## src/rtl/rv_iommu_reg_field_ctrl.sv

```systemverilog
// IOMMU SW register bank: one access per grant, response 1 cycle later and held until accepted; HW updates merge every cycle.
// Byte-enabled writes are enabled by defining RV_IOMMU_REG_BE_EN; otherwise be_i is ignored and writes are full-width.
package rv_iommu_field_pkg;
  typedef enum logic [2:0] {
    SwAccessRW,
    SwAccessRO,
    SwAccessWO,
    SwAccessW1C,
    SwAccessW1S,
    SwAccessW0C,
    SwAccessRC
  } sw_access_e;
endpackage

module rv_iommu_reg_field_ctrl
  import rv_iommu_field_pkg::*;
#(
  parameter int         NUM_REGS = 8,
  parameter int         DW       = 32,
  parameter sw_access_e ACCESS [NUM_REGS] = '{default: SwAccessRW},
  parameter logic [DW-1:0] RESVAL [NUM_REGS] = '{default: '0}
) (
  input  logic                     clk_i,
  input  logic                     rst_ni,
  rv_iommu_reg_field_ctrl_if.slave bus,
  input  logic [NUM_REGS-1:0]      hw_de_i,
  input  logic [NUM_REGS*DW-1:0]   hw_d_i,
  output logic [NUM_REGS*DW-1:0]   q_o,
  output logic [NUM_REGS-1:0]      qe_o
);

  localparam int AW = $clog2(NUM_REGS);

  typedef enum logic {IDLE, RESP} state_e;

  state_e              state, state_nxt;
  logic                gnt, rsp_valid, commit, in_range;
  logic [DW-1:0]       mask;
  logic [DW-1:0]       q     [NUM_REGS];
  logic [DW-1:0]       q_nxt [NUM_REGS];
  logic [DW-1:0]       base  [NUM_REGS];
  logic [DW-1:0]       rdata_q, rdata_nxt;
  logic                err_q, err_nxt;
  logic [NUM_REGS-1:0] qe_q, qe_nxt;

  function automatic logic [DW-1:0] merge(sw_access_e acc, logic [DW-1:0] b,
                                          logic [DW-1:0] wd, logic [DW-1:0] m);
    logic [DW-1:0] r;
    r = b;
    case (acc)
      SwAccessRW, SwAccessWO: r = (b & ~m) | (wd & m);
      SwAccessW1C:            r = b & ~(wd & m);
      SwAccessW1S:            r = b | (wd & m);
      SwAccessW0C:            r = b & ~(~wd & m);
      default:                r = b;
    endcase
    return r;
  endfunction

`ifdef RV_IOMMU_REG_BE_EN
  always_comb begin
    mask = '0;
    for (int k = 0; k < DW/8; k++) begin
      mask[k*8 +: 8] = {8{bus.be_i[k]}};
    end
  end
`else
  logic unused_be;
  assign unused_be = ^bus.be_i;
  assign mask      = '1;
`endif

  always_comb begin
    state_nxt = state;
    gnt       = 1'b0;
    rsp_valid = 1'b0;
    case (state)
      IDLE: begin
        gnt = 1'b1;
        if (bus.req_i) state_nxt = RESP;
      end
      RESP: begin
        rsp_valid = 1'b1;
        if (bus.rsp_ready_i) state_nxt = IDLE;
      end
      default: state_nxt = IDLE;
    endcase
  end

  assign commit   = gnt & bus.req_i;
  assign in_range = 32'(bus.addr_i) < NUM_REGS;

  for (genvar g = 0; g < NUM_REGS; g++) begin : g_reg
    assign base[g]            = hw_de_i[g] ? hw_d_i[g*DW +: DW] : q[g];
    assign q_o[g*DW +: DW]    = q[g];
  end

  always_comb begin
    rdata_nxt = rdata_q;
    err_nxt   = err_q;
    qe_nxt    = '0;
    for (int i = 0; i < NUM_REGS; i++) q_nxt[i] = base[i];
    if (commit) begin
      rdata_nxt = '0;
      err_nxt   = ~in_range;
    end
    for (int i = 0; i < NUM_REGS; i++) begin
      if (commit && in_range && 32'(bus.addr_i) == i) begin
        if (bus.we_i) begin
          q_nxt[i]  = merge(ACCESS[i], base[i], bus.wdata_i, mask);
          qe_nxt[i] = (ACCESS[i] != SwAccessRO) && (ACCESS[i] != SwAccessRC);
        end else begin
          if (ACCESS[i] != SwAccessWO) rdata_nxt = q[i];
          // A coincident HW set wins over the clear so the event is not lost.
          if (ACCESS[i] == SwAccessRC && !hw_de_i[i]) q_nxt[i] = '0;
        end
      end
    end
  end

  always_ff @(posedge clk_i) begin
    if (!rst_ni) begin
      state   <= IDLE;
      rdata_q <= '0;
      err_q   <= 1'b0;
      qe_q    <= '0;
      for (int i = 0; i < NUM_REGS; i++) q[i] <= RESVAL[i];
    end else begin
      state   <= state_nxt;
      rdata_q <= rdata_nxt;
      err_q   <= err_nxt;
      qe_q    <= qe_nxt;
      for (int i = 0; i < NUM_REGS; i++) q[i] <= q_nxt[i];
    end
  end

  assign bus.gnt_o       = gnt;
  assign bus.rsp_valid_o = rsp_valid;
  assign bus.rdata_o     = rdata_q;
  assign bus.err_o       = err_q;
  assign qe_o            = qe_q;

endmodule
```

## src/rtl/rv_iommu_reg_field_ctrl_if.sv

```systemverilog
// SW register-bus handshake between the IOMMU register bus adapter (master) and the field controller (slave).
interface rv_iommu_reg_field_ctrl_if #(
  parameter int AW = 3,
  parameter int DW = 32
);
  logic          req_i;
  logic          gnt_o;
  logic          we_i;
  logic [AW-1:0] addr_i;
  logic [DW-1:0] wdata_i;
  logic [DW/8-1:0] be_i;
  logic          rsp_valid_o;
  logic          rsp_ready_i;
  logic [DW-1:0] rdata_o;
  logic          err_o;

  modport slave (
    input  req_i, we_i, addr_i, wdata_i, be_i, rsp_ready_i,
    output gnt_o, rsp_valid_o, rdata_o, err_o
  );

  modport master (
    output req_i, we_i, addr_i, wdata_i, be_i, rsp_ready_i,
    input  gnt_o, rsp_valid_o, rdata_o, err_o
  );
endinterface

```

## src/flat_wrapper.sv

```systemverilog
// flat-port wrapper written by rule: the top's interface ports become plain ports
module rv_iommu_reg_field_ctrl_flat import rv_iommu_field_pkg::*;
#(
  parameter int         NUM_REGS = 8,
  parameter int         DW       = 32,
  parameter sw_access_e ACCESS [NUM_REGS] = '{default: SwAccessRW},
  parameter logic [DW-1:0] RESVAL [NUM_REGS] = '{default: '0}
)
  (clk_i, rst_ni, hw_de_i, hw_d_i, q_o, qe_o, bus_req_i, bus_we_i, bus_addr_i, bus_wdata_i, bus_be_i, bus_rsp_ready_i, bus_gnt_o, bus_rsp_valid_o, bus_rdata_o, bus_err_o);
  rv_iommu_reg_field_ctrl_if #(.DW(DW)) bus_i ();
  input  logic clk_i;
  input  logic rst_ni;
  input  logic [NUM_REGS-1:0] hw_de_i;
  input  logic [NUM_REGS*DW-1:0] hw_d_i;
  output logic [NUM_REGS*DW-1:0] q_o;
  output logic [NUM_REGS-1:0] qe_o;
  input wire logic [$bits(bus_i.req_i)-1:0] bus_req_i;
  input wire logic [$bits(bus_i.we_i)-1:0] bus_we_i;
  input wire logic [$bits(bus_i.addr_i)-1:0] bus_addr_i;
  input wire logic [$bits(bus_i.wdata_i)-1:0] bus_wdata_i;
  input wire logic [$bits(bus_i.be_i)-1:0] bus_be_i;
  input wire logic [$bits(bus_i.rsp_ready_i)-1:0] bus_rsp_ready_i;
  output wire logic [$bits(bus_i.gnt_o)-1:0] bus_gnt_o;
  output wire logic [$bits(bus_i.rsp_valid_o)-1:0] bus_rsp_valid_o;
  output wire logic [$bits(bus_i.rdata_o)-1:0] bus_rdata_o;
  output wire logic [$bits(bus_i.err_o)-1:0] bus_err_o;
  assign bus_i.req_i = bus_req_i;
  assign bus_i.we_i = bus_we_i;
  assign bus_i.addr_i = bus_addr_i;
  assign bus_i.wdata_i = bus_wdata_i;
  assign bus_i.be_i = bus_be_i;
  assign bus_i.rsp_ready_i = bus_rsp_ready_i;
  assign bus_gnt_o = bus_i.gnt_o;
  assign bus_rsp_valid_o = bus_i.rsp_valid_o;
  assign bus_rdata_o = bus_i.rdata_o;
  assign bus_err_o = bus_i.err_o;
  rv_iommu_reg_field_ctrl #(.NUM_REGS(NUM_REGS), .DW(DW), .ACCESS(ACCESS), .RESVAL(RESVAL)) u_core (.clk_i(clk_i), .rst_ni(rst_ni), .bus(bus_i), .hw_de_i(hw_de_i), .hw_d_i(hw_d_i), .q_o(q_o), .qe_o(qe_o));
endmodule
```

## config.mk

```make
export PLATFORM = asap7
export DESIGN_NAME = rv_iommu_reg_field_ctrl_flat
export DESIGN_NICKNAME = d
export VERILOG_FILES = /design/src/rtl/rv_iommu_reg_field_ctrl.sv /design/src/rtl/rv_iommu_reg_field_ctrl_if.sv /design/src/flat_wrapper.sv
export SDC_FILE = /design/constraint.sdc
export NUM_CORES = 1
export LEC_CHECK = 0
export BUFFER_PORTS_ARGS = -buffer_cell BUFx2_ASAP7_75t_R
export CORE_MARGIN = 1
export CORE_UTILIZATION = 58
export CORNER = WC
export CTS_BUF_LIST = BUFx4_ASAP7_75t_R
export CTS_CLUSTER_DIAMETER = 25
export DETAILED_ROUTE_END_ITERATION = 7
export PLACE_DENSITY = 0.95
export SETUP_SLACK_MARGIN = 15.0
export SYNTH_ARGS = -nofsm -noshare
export SYNTH_HDL_FRONTEND = slang
export SYNTH_SLANG_ARGS = --single-unit
export TNS_END_PERCENT = 5
```

## constraint.sdc

```tcl
# times in ps, capacitances in fF
create_clock -name clk_i -period 1206 [get_ports clk_i]
set_input_delay 301.5 -clock clk_i [delete_from_list [all_inputs] [get_ports clk_i]]
set_output_delay 301.5 -clock clk_i [all_outputs]
set_load 3 [all_outputs]
```

==> metrics.txt, run 1 <==
Crit path depth 6; mapped cell area 259.1 µm²; total count of hold-check failures in the final report 0; CTS clock-pin slew for the worst setup and hold paths 28 ps; number of ports placed on the die boundary 607; wire length per cell after detailed routing 3.483 µm; GR Overflow Total 0; number of buffers and inverters on the critical path 3; Synth Instances 2176; crit-path max cell delay 142 ps; deepest clock path buffer count 3; synthesis-stage register bit count 297; HPWL after DPL roughly 6300 µm; run status finished, violations left; M3 WL post-DR 4070 µm; starting utilization of the core area 0.5918; kind of cell adding the most delay to the critical path buffers and inverters; RSZ-0062 raised after global routing no; classification of the worst setup path input pin to flop; mean number of vias per cell 9.068; max cap viols 0; M4 layer wire length in the routed design 1813 µm; total via count after detailed routing 23610; vias in the first global route about 21000; Final Cycle Share 0.6731; distinct cell type count after synthesis 32; GRT Overall Usage 0.1929; share of post-route cells with drive strength above 1 0.4833; Setup Buffers After CTS 0; arrival time of data at the critical path endpoint 936 ps; Final Skew 12.94 ps; number of gates resized after cts 0; accumulated negative setup slack 0 ps; total die area 535.3 µm²; later-pin clock latency in the skew report 155 ps; min Tclk post-route 811.8 ps; maximum resistive drop on vdd roughly 1000 µV; DRT Wirelength roughly 9100 µm; CTS tree built; floorplan die height 23.14 µm; highest-delay cell along the critical path NAND2x1; maximum fanout along the worst path 37; top sig layer M6; number of port buffers 601; Max transition margin -0.07435; Max H-tree Level 2; wl on M2 roughly 2500 µm; number of DRC markers in iteration 0 1134; Tightest Pin Transition between 300 and 400 ps; total power density per cell area 1966 mW/mm²; average instance area after synthesis 0.1191 µm²; max frequency 1232 MHz; total iterations of the first detailed-routing run 5; path depth of the worst reg2reg path 7; total clock buffers created by CTS 53; antenna cell count 0; first-pass GRT wire length 12690 µm; final setup violating endpoints 0; Req. time, crit path 1330 ps; site row count between 70 and 80; DRC viols 0; hold buffer count at cts 0; Placed Cells 2515; antenna-violating nets left 0; Ys Warns 1; static power due to leakage approximately 3500 nW; Post-layout nets between 2000 and 3000; category of the worst setup path launch point input pin; pin count of the biggest net entering global routing 130; post-synthesis net count 2484; violated checks slew limit; worst hold path class flop to flop; area overhead of the layout relative to synthesis 10.30%; post-route insts no fill 2604; Critical Path Sink Type flop; cell-by-cell listing of the critical path BUFx2 -> INVx1 -> AND2x2 -> NAND2x1 -> BUFx2 -> OA211x2; cell chosen for the clock root BUFx4; number of clock sinks 297; floorplan core area 437.8 µm²; Pins Over Slew Limit 54; hold depth 1; CP dominant cell by count BUFx2; Placer Congestion ~0.60; Horiz. Die Dim 23.14 µm; sequential element share of the synthesized area 0.3342
[metal layers]
layer / vias to the layer above / track usage
M7: - / 0.0002102
M6: 0 / 0
M5: 19 / 0.07385
M4: 665 / 0.07701
M3: 3331 / 0.3796
M2: 11670 / 0.4159
M1: 7924 / -
[registers in the layout (all words and copies together) (netlist names)]
signal / flops
u_core.qe_o: 8
u_core.q: 256
u_core.bus.rdata_o: 32
u_core.state: 1
[power breakdown]
group	internal [W]	total (W)	switching (W)
combinational	0.0000566	0.000124	0.0000644
sequential	0.000245	0.000259	0.0000136
clock	0.0000930	0.000179	0.0000860
total	0.000394	0.000562	0.000164
[logic make-up (layout without fill, tap and decap cells)]
group / count (synthesis) / after routing / synth area share
buffers and inverters: 824 / 1098 / 0.1929
and+or+nand+nor: 363 / 363 / 0.1280
AOI/OAI and AO/OA: 691 / 691 / 0.3447
DFF: 297 / 297 / 0.3342
other: 1 / 1 / 0.0001688
[synthesized netlist by cell type]
master	count	share of area
NAND2x1	78	0.026
OA222x2	9	0.0061
DFFHQNx1	297	0.33
AOI21x1	17	0.0077
INVx2	2	0.00045
OA22x2	87	0.049
AOI211x1	1	0.00068
AND4x2	1	0.00045
OA221x2	2	0.0018
AND4x1	16	0.0063
AND3x1	17	0.0057
NOR2x1	195	0.066
NAND2x2	3	0.0017
AND2x2	3	0.0010
OR5x2	1	0.00051
OAI21x1	2	0.00090
BUFx3	14	0.0047
AO21x1	20	0.0068
BUFx6f	6	0.0034
OA211x2	335	0.15
OR2x2	1	0.00034
BUFx2	435	0.12
INVx1	367	0.062
OA21x2	9	0.0035
TIELOx1	1	0.00017
OR5x1	16	0.0072
NAND3x1	1	0.00062
OA33x2	1	0.00056
OR4x1	27	0.011
AO221x1	191	0.11
OR3x1	4	0.0014
OAI22x1	17	0.0096
[placed cells by master (no fill, tap or decap)]
cell type,n
AND2x2,3
AND3x1,17
AND4x1,16
AND4x2,1
AO21x1,20
AO221x1,191
AOI211x1,1
AOI21x1,17
BUFx2,622
BUFx3,14
BUFx4,80
BUFx5,2
BUFx6f,3
BUFx8,1
DFFHQNx1,297
INVx1,366
INVx2,10
NAND2x1,78
NAND2x2,3
NAND3x1,1
NOR2x1,195
OA211x2,335
OA21x2,9
OA221x2,2
OA222x2,9
OA22x2,87
OA33x2,1
OAI21x1,2
OAI22x1,17
OR2x2,1
OR3x1,4
OR4x1,27
OR5x1,16
OR5x2,1
TIELOx1,1
[per-stage QoR]
stage	hold WS, ps	total power (W)	utilization	worst slack [ps]	instance area, µm²
final	77.81	0.0005618	0.6528	394.2	285.8
after global routing	80.07	0.0005721	0.6528	393.7	285.8
after CTS	77.57	0.0005564	0.6521	411.4	285.5
after detailed placement	77.36	0.0003874	0.6325	252.7	276.9
after global placement	77.10	0.0003856	0.6325	260.4	276.9
after floorplan	74.83	0.0003582	-	563.4	259.1
[path summary, 6_finish.rpt]
check	start	slack, ps	to
worst max-delay path	bus_addr_i[2]	394	u_core.q[0][50]
worst min-delay path	u_core.bus.rdata_o[21]	78	u_core.bus.rdata_o[21]
worst max register to register	u_core.state	520	u_core.bus.rdata_o[17]
worst min register to register	u_core.bus.rdata_o[21]	78	u_core.bus.rdata_o[21]
[final cells by class]
class	instances	area [µm²]
fillers	1939	152.0
multi-input cells	1054	122.5
flip-flops and latches	297	86.61
repair buffers	642	47.41
inverters	369	16.18
clock buffers	80	8.165
well taps	154	4.491
clock inverters	7	0.4082
tie cells	1	0.04374
(Power assumes the default switching activity.)
==> run 2: changes to the inputs <==
- CORE_UTILIZATION: 58 -> 55
- PLACE_DENSITY: 0.95 -> 0.92
- clock period: 1206 -> 800 ps (I/O delays scaled with it)
==> metrics.txt, run 2 (same netlist as run 1, synthesis figures left out) <==
total die area 561.9 µm² (+5.0%); hold buffer count at cts 0 (unchanged); total iterations of the first detailed-routing run 6 (+1); Max H-tree Level 2 (unchanged); Final Cycle Share 0.8818; kind of cell adding the most delay to the critical path buffers and inverters; site row count 80 (+3.9%); DRT Wirelength 9069 µm (about the same); Post-layout nets 2737 (+0.40%); Horiz. Die Dim 23.71 µm (+2.5%); Worst Hold End u_core.bus.rdata_o[28]; Max transition margin 0.1342 (+0.2086); min Tclk post-route between 700 and 800 ps; HPWL after DPL 6381 µm (+1.3%); maximum resistive drop on vdd 1818 µV (+84%); area overhead of the layout relative to synthesis 10.78%; hold depth 1 (unchanged); M3 WL post-DR 4083 µm (+0.32%); number of flip-flops under the largest register name 256 (unchanged); register containing the most flip-flops in the final layout u_core.q; static power due to leakage 3504 nW (+0.70%); GRT Overall Usage 0.1846 (-0.008329); highest-delay cell along the critical path DFFHQNx1; total power density per cell area 2921 mW/mm² (+49%); final setup violating endpoints 0 (unchanged); total clock buffers created by CTS 52 (-1.9%); RSZ-0062 raised after global routing no; vias in the first global route 21060 (-1.4%); total via count after detailed routing 23490 (-0.50%); run status completed; crit-path max cell delay 166 ps (+24 ps); share of post-route cells with drive strength above 1 0.4849 (+0.001682); max frequency 1417 MHz; starting utilization of the core area 0.5540 (-0.03782); max cap viols 0 (unchanged); DRC viols 0 (unchanged); Tightest Pin Transition 277.0 ps (-66.75 ps); cell-by-cell listing of the critical path INVx2 -> BUFx2; Pins Over Slew Limit 0 (-100%); Final Skew 11.81 ps (-1.124 ps); CTS tree built; number of port buffers 601 (unchanged); worst hold path class flop to flop; first-pass GRT wire length 12690 µm (about the same); most frequent standard cell in the layout excluding fill and tap cells BUFx2; cell chosen for the clock root BUFx4; arrival time of data at the critical path endpoint 505 ps (-430 ps); later-pin clock latency in the skew report 153 ps (-2 ps); Placer Congestion 0.6034 (+0.32%); number of DRC markers in iteration 0 1011 (-11%); R2R Setup Slk 157 ps (-363 ps); most frequent cells in the layout 623 x BUFx2, 366 x INVx1, 335 x OA211x2; mean number of vias per cell 8.974 (-1.0%); category of the worst setup path launch point flop; number of clock sinks 297 (unchanged); wl on M2 2577 µm (+2.3%); number of buffers and inverters on the critical path 2 (-1); antenna-violating nets left 0 (unchanged); Critical Path Sink Type primary output; M4 layer wire length in the routed design 1780 µm (-1.8%); path depth of the worst reg2reg path 6 (-1); deepest clock path buffer count 3 (unchanged); pin count of the biggest net entering global routing 115 (-12%); floorplan die height 23.71 µm (+2.5%); number of gates resized after cts 0 (unchanged); floorplan core area 467.7 µm² (+6.8%); classification of the worst setup path flop to primary output; endpoint of the most critical register-to-register path u_core.bus.rdata_o[10]; maximum fanout along the worst path 22 (-41%); Setup Buffers After CTS 0 (unchanged); accumulated negative setup slack 0 ps (unchanged); number of ports placed on the die boundary 607 (unchanged); CTS clock-pin slew for the worst setup and hold paths 29 ps (about the same); wire length per cell after detailed routing 3.464 µm (-0.56%); Req. time, crit path 600 ps (-730 ps); total count of hold-check failures in the final report 0 (unchanged); RR Startpoint u_core.state; antenna cell count 0 (unchanged); Layout Utilization 0.6137 (-0.03903); start point of the worst min-delay path u_core.bus.rdata_o[28]; GR Overflow Total 0 (unchanged)
==> run 2: cell count changes in the layout (fill, tap and decap cells not counted) <==
cell,previous run,this run
INVx2,10,9
BUFx3,14,17
BUFx2,622,623
BUFx5,2,4
BUFx4,80,77
BUFx6f,3,9
==> run 2: area by class of cell <==
type	count	area (µm²)
fill	2157	180.7
multi-input combinational	1054	122.5
sequential	297	86.61
timing repair buffer	654	48.86
inverter	369	16.18
clock buffer	77	7.859
tap	160	4.666
clock inverter	6	0.3499
tie	1	0.04374
==> run 2: metal layers <==
metal | vias to the layer above | share of wire | global-route usage
M1 | 7943 | - | -
M2 | 11740 | 0.28 | 0.3928
M3 | 3168 | 0.45 | 0.3658
M4 | 639 | 0.20 | 0.07887
M5 | 4 | 0.069 | 0.06827
M6 | 0 | 0.00033 | 0
M7 | - | 0 | 0
==> run 2: worst max path at each step <==
stage	slack, ps	start	endpoint	cells after the start
2_1_floorplan	259	bus_addr_i[0]	u_core.q[0][120]	9
3_3_place_gp	104	bus_req_i	u_core.bus.rdata_o[10]	7
3_5_place_dp	101	bus_req_i	u_core.bus.rdata_o[8]	7
4_1_cts	99	u_core.state	bus_rsp_valid_o	2
5_1_grt	75	u_core.state	bus_rsp_valid_o	2
6_report	95	u_core.state	bus_rsp_valid_o	2
==> run 2: power breakdown <==
| group | switching [W] | internal, W |
|---|---|---|
| Sequential | 0.0000209 | 0.000369 |
| Combinational | 0.0000970 | 0.0000860 |
| Clock | 0.000127 | 0.000135 |
| Total | 0.000245 | 0.000590 |
==> run 2: stage by stage <==
stage	power [W]	instance area, µm²	instances	hold WS (ps)	setup WS, ps
6_report	0.0008385	287.1	2618	77.82	94.52
5_1_grt	0.0008546	287.1	2618	77.64	74.95
4_1_cts	0.0008314	287.1	2618	78.23	98.51
3_5_place_dp	0.0005839	278.9	2535	78.15	101.5
3_3_place_gp	0.0005813	278.9	2535	77.19	104.3
2_1_floorplan	0.0005384	259.1	2176	74.83	258.9
==> run 3: changes to the inputs <==
- REMOVE_ABC_BUFFERS: default -> 1
==> metrics.txt, run 3 (same netlist as run 1, synthesis figures left out) <==
total power density per cell area 2886 mW/mm² (-1.2%); worst hold path class flop to flop; max frequency 1408 MHz (-0.70%); crit path setup slack, layout 89.58 ps (-4.943 ps); Final Cycle Share 0.8880 (+0.006179); highest-delay cell along the critical path DFFHQNx1; Setup Buffers After CTS 0 (unchanged); DRC viols 0 (unchanged); max cap viols 0 (unchanged); later-pin clock latency in the skew report 151 ps (-2 ps); static power due to leakage 3494 nW (-0.27%); min Tclk post-route 710.4 ps (+4.943 ps); number of flip-flops under the largest register name 256 (unchanged); number of gates resized after cts 0 (unchanged); vias in the first global route 21170 (+0.48%); most frequent standard cell in the layout excluding fill and tap cells BUFx2; filler cell count 2218 (+2.8%); cell chosen for the clock root BUFx4; M4 layer wire length in the routed design 1900 µm (+6.7%); crit-path max cell delay 175 ps (+9 ps); antenna-violating nets left 0 (unchanged); antenna cell count 0 (unchanged); violated checks slew limit; start point of the worst min-delay path u_core.bus.rdata_o[20]; run status finished, violations left; first-pass GRT wire length 12780 µm (+0.71%); RSZ-0062 raised after global routing no; cell-by-cell listing of the critical path INVx2 -> BUFx2; R2R Setup Slk 163 ps (+5 ps); number of DRC markers in iteration 0 1080 (+6.8%); Final Skew 12.79 ps (+0.9797 ps); GR Overflow Total 0 (unchanged); site row count 80 (unchanged); maximum resistive drop on vdd 1760 µV (-3.2%); share of post-route cells with drive strength above 1 0.4843 (-0.0006294); M3 WL post-DR 4091 µm (+0.20%); final setup violating endpoints 0 (unchanged); path depth of the worst reg2reg path 5 (-1); maximum fanout along the worst path 22 (unchanged); worst-case setup slack after placement 95.31 ps (-6.178 ps); CTS clock-pin slew for the worst setup and hold paths 30 ps (+2 ps); endpoint of the most critical register-to-register path u_core.bus.rdata_o[13]; Total Power 0.0008272 W (-1.3%); RR Startpoint u_core.state; most frequent cells in the layout 621 x BUFx2, 366 x INVx1, 335 x OA211x2; number of port buffers 601 (unchanged); Max H-tree Level 2 (unchanged); floorplan die height 23.71 µm (unchanged); number of ports placed on the die boundary 607 (unchanged); total die area 561.9 µm² (unchanged); Pins Over Slew Limit 38 (+38); GRT Overall Usage 0.1857 (+0.001112); hold depth 1 (unchanged); starting utilization of the core area 0.5540 (unchanged); hold buffer count at cts 0 (unchanged); category of the worst setup path launch point flop; HPWL after DPL 6259 µm (-1.9%); Req. time, crit path 600 ps (about the same); pin count of the biggest net entering global routing 117 (+1.7%); number of clock sinks 297 (unchanged); deepest clock path buffer count 3 (unchanged); accumulated negative setup slack 0 ps (unchanged); total via count after detailed routing 23600 (+0.46%); floorplan core area 467.7 µm² (unchanged); Max transition margin -0.04254 (-0.1768); Horiz. Die Dim 23.71 µm (unchanged); Worst Hold End u_core.bus.rdata_o[20]; Post-layout nets 2736 (-0.037%); register containing the most flip-flops in the final layout u_core.q; area overhead of the layout relative to synthesis 10.60%; CTS tree built; Placer Congestion 0.6249 (+3.6%); total iterations of the first detailed-routing run 5 (-1); wl on M2 2564 µm (-0.50%); Critical Path Sink Type primary output; arrival time of data at the critical path endpoint 510 ps (+5 ps); mean number of vias per cell 9.026 (+0.58%); Tightest Pin Transition 333.6 ps (+56.57 ps); total clock buffers created by CTS 52 (unchanged); classification of the worst setup path flop to primary output; DRT Wirelength 9181 µm (+1.2%); total count of hold-check failures in the final report 0 (unchanged); wire length per cell after detailed routing 3.511 µm (+1.4%)
-- run 3: cell count changes in the layout (fill, tap and decap cells not counted) --
cell	previous run	this run
BUFx4	77	69
INVx2	9	15
BUFx2	623	621
BUFx5	4	6
BUFx3	17	16
-- run 3: worst max path at each step --
stage                  start                      to  slack (ps)  cells past startpoint
6_report        u_core.state         bus_rsp_valid_o          90                      2
5_1_grt         u_core.state         bus_rsp_valid_o          71                      2
4_1_cts         u_core.state         bus_rsp_valid_o          94                      2
3_5_place_dp   bus_addr_i[1]          u_core.q[0][0]          95                      7
3_3_place_gp       bus_req_i  u_core.bus.rdata_o[22]         105                      6
2_1_floorplan  bus_addr_i[0]        u_core.q[0][216]         -52                      5
-- run 3: metrics by stage --
| step | instances | util | area (µm²) | hold slack, ps |
|---|---|---|---|---|
| after floorplan | 1721 | - | 225.3 | 74.83 |
| after global routing | 2615 | 0.6127 | 286.6 | 78.58 |
| after CTS | 2615 | 0.6127 | 286.6 | 77.63 |
| after detailed placement | 2534 | 0.5962 | 278.9 | 77.48 |
| after global placement | 2534 | 0.5962 | 278.9 | 77.08 |
| final | 2615 | 0.6127 | 286.6 | 77.61 |
-- run 3: worst max-delay path, delay by kind of cell (launching register included) --
kind / cells / cell delay, ps
flops: 1 / 175
buf+inv: 2 / 177
-- run 3: per-layer routing --
metal	vias to the layer above	track usage	part of all wire
M7	-	0.0006000	0.00033
M6	2	0	0.00065
M5	14	0.06641	0.067
M4	656	0.07557	0.21
M3	3287	0.3653	0.45
M2	11710	0.4035	0.28
M1	7939	-	-
-- run 3: layout make-up --
type	instances	area, µm²	area share
Inverter	369	16.18	0.05647
Clock buffer	69	7.042	0.02457
Clock inverter	12	0.6998	0.002442
Multi-Input combinational cell	1054	122.5	0.4274
Sequential cell	297	86.61	0.3022
Tap cell	160	4.666	0.01628
Tie cell	1	0.04374	0.0001526
Timing Repair Buffer	653	48.86	0.1705
-- run 3: report_power, final --
group          switching [W]  internal (W)  leakage [nW]
Clock               0.000128      0.000123           122
Sequential         0.0000206      0.000369           811
Combinational      0.0000974     0.0000862          2560
Total               0.000246      0.000578          3490
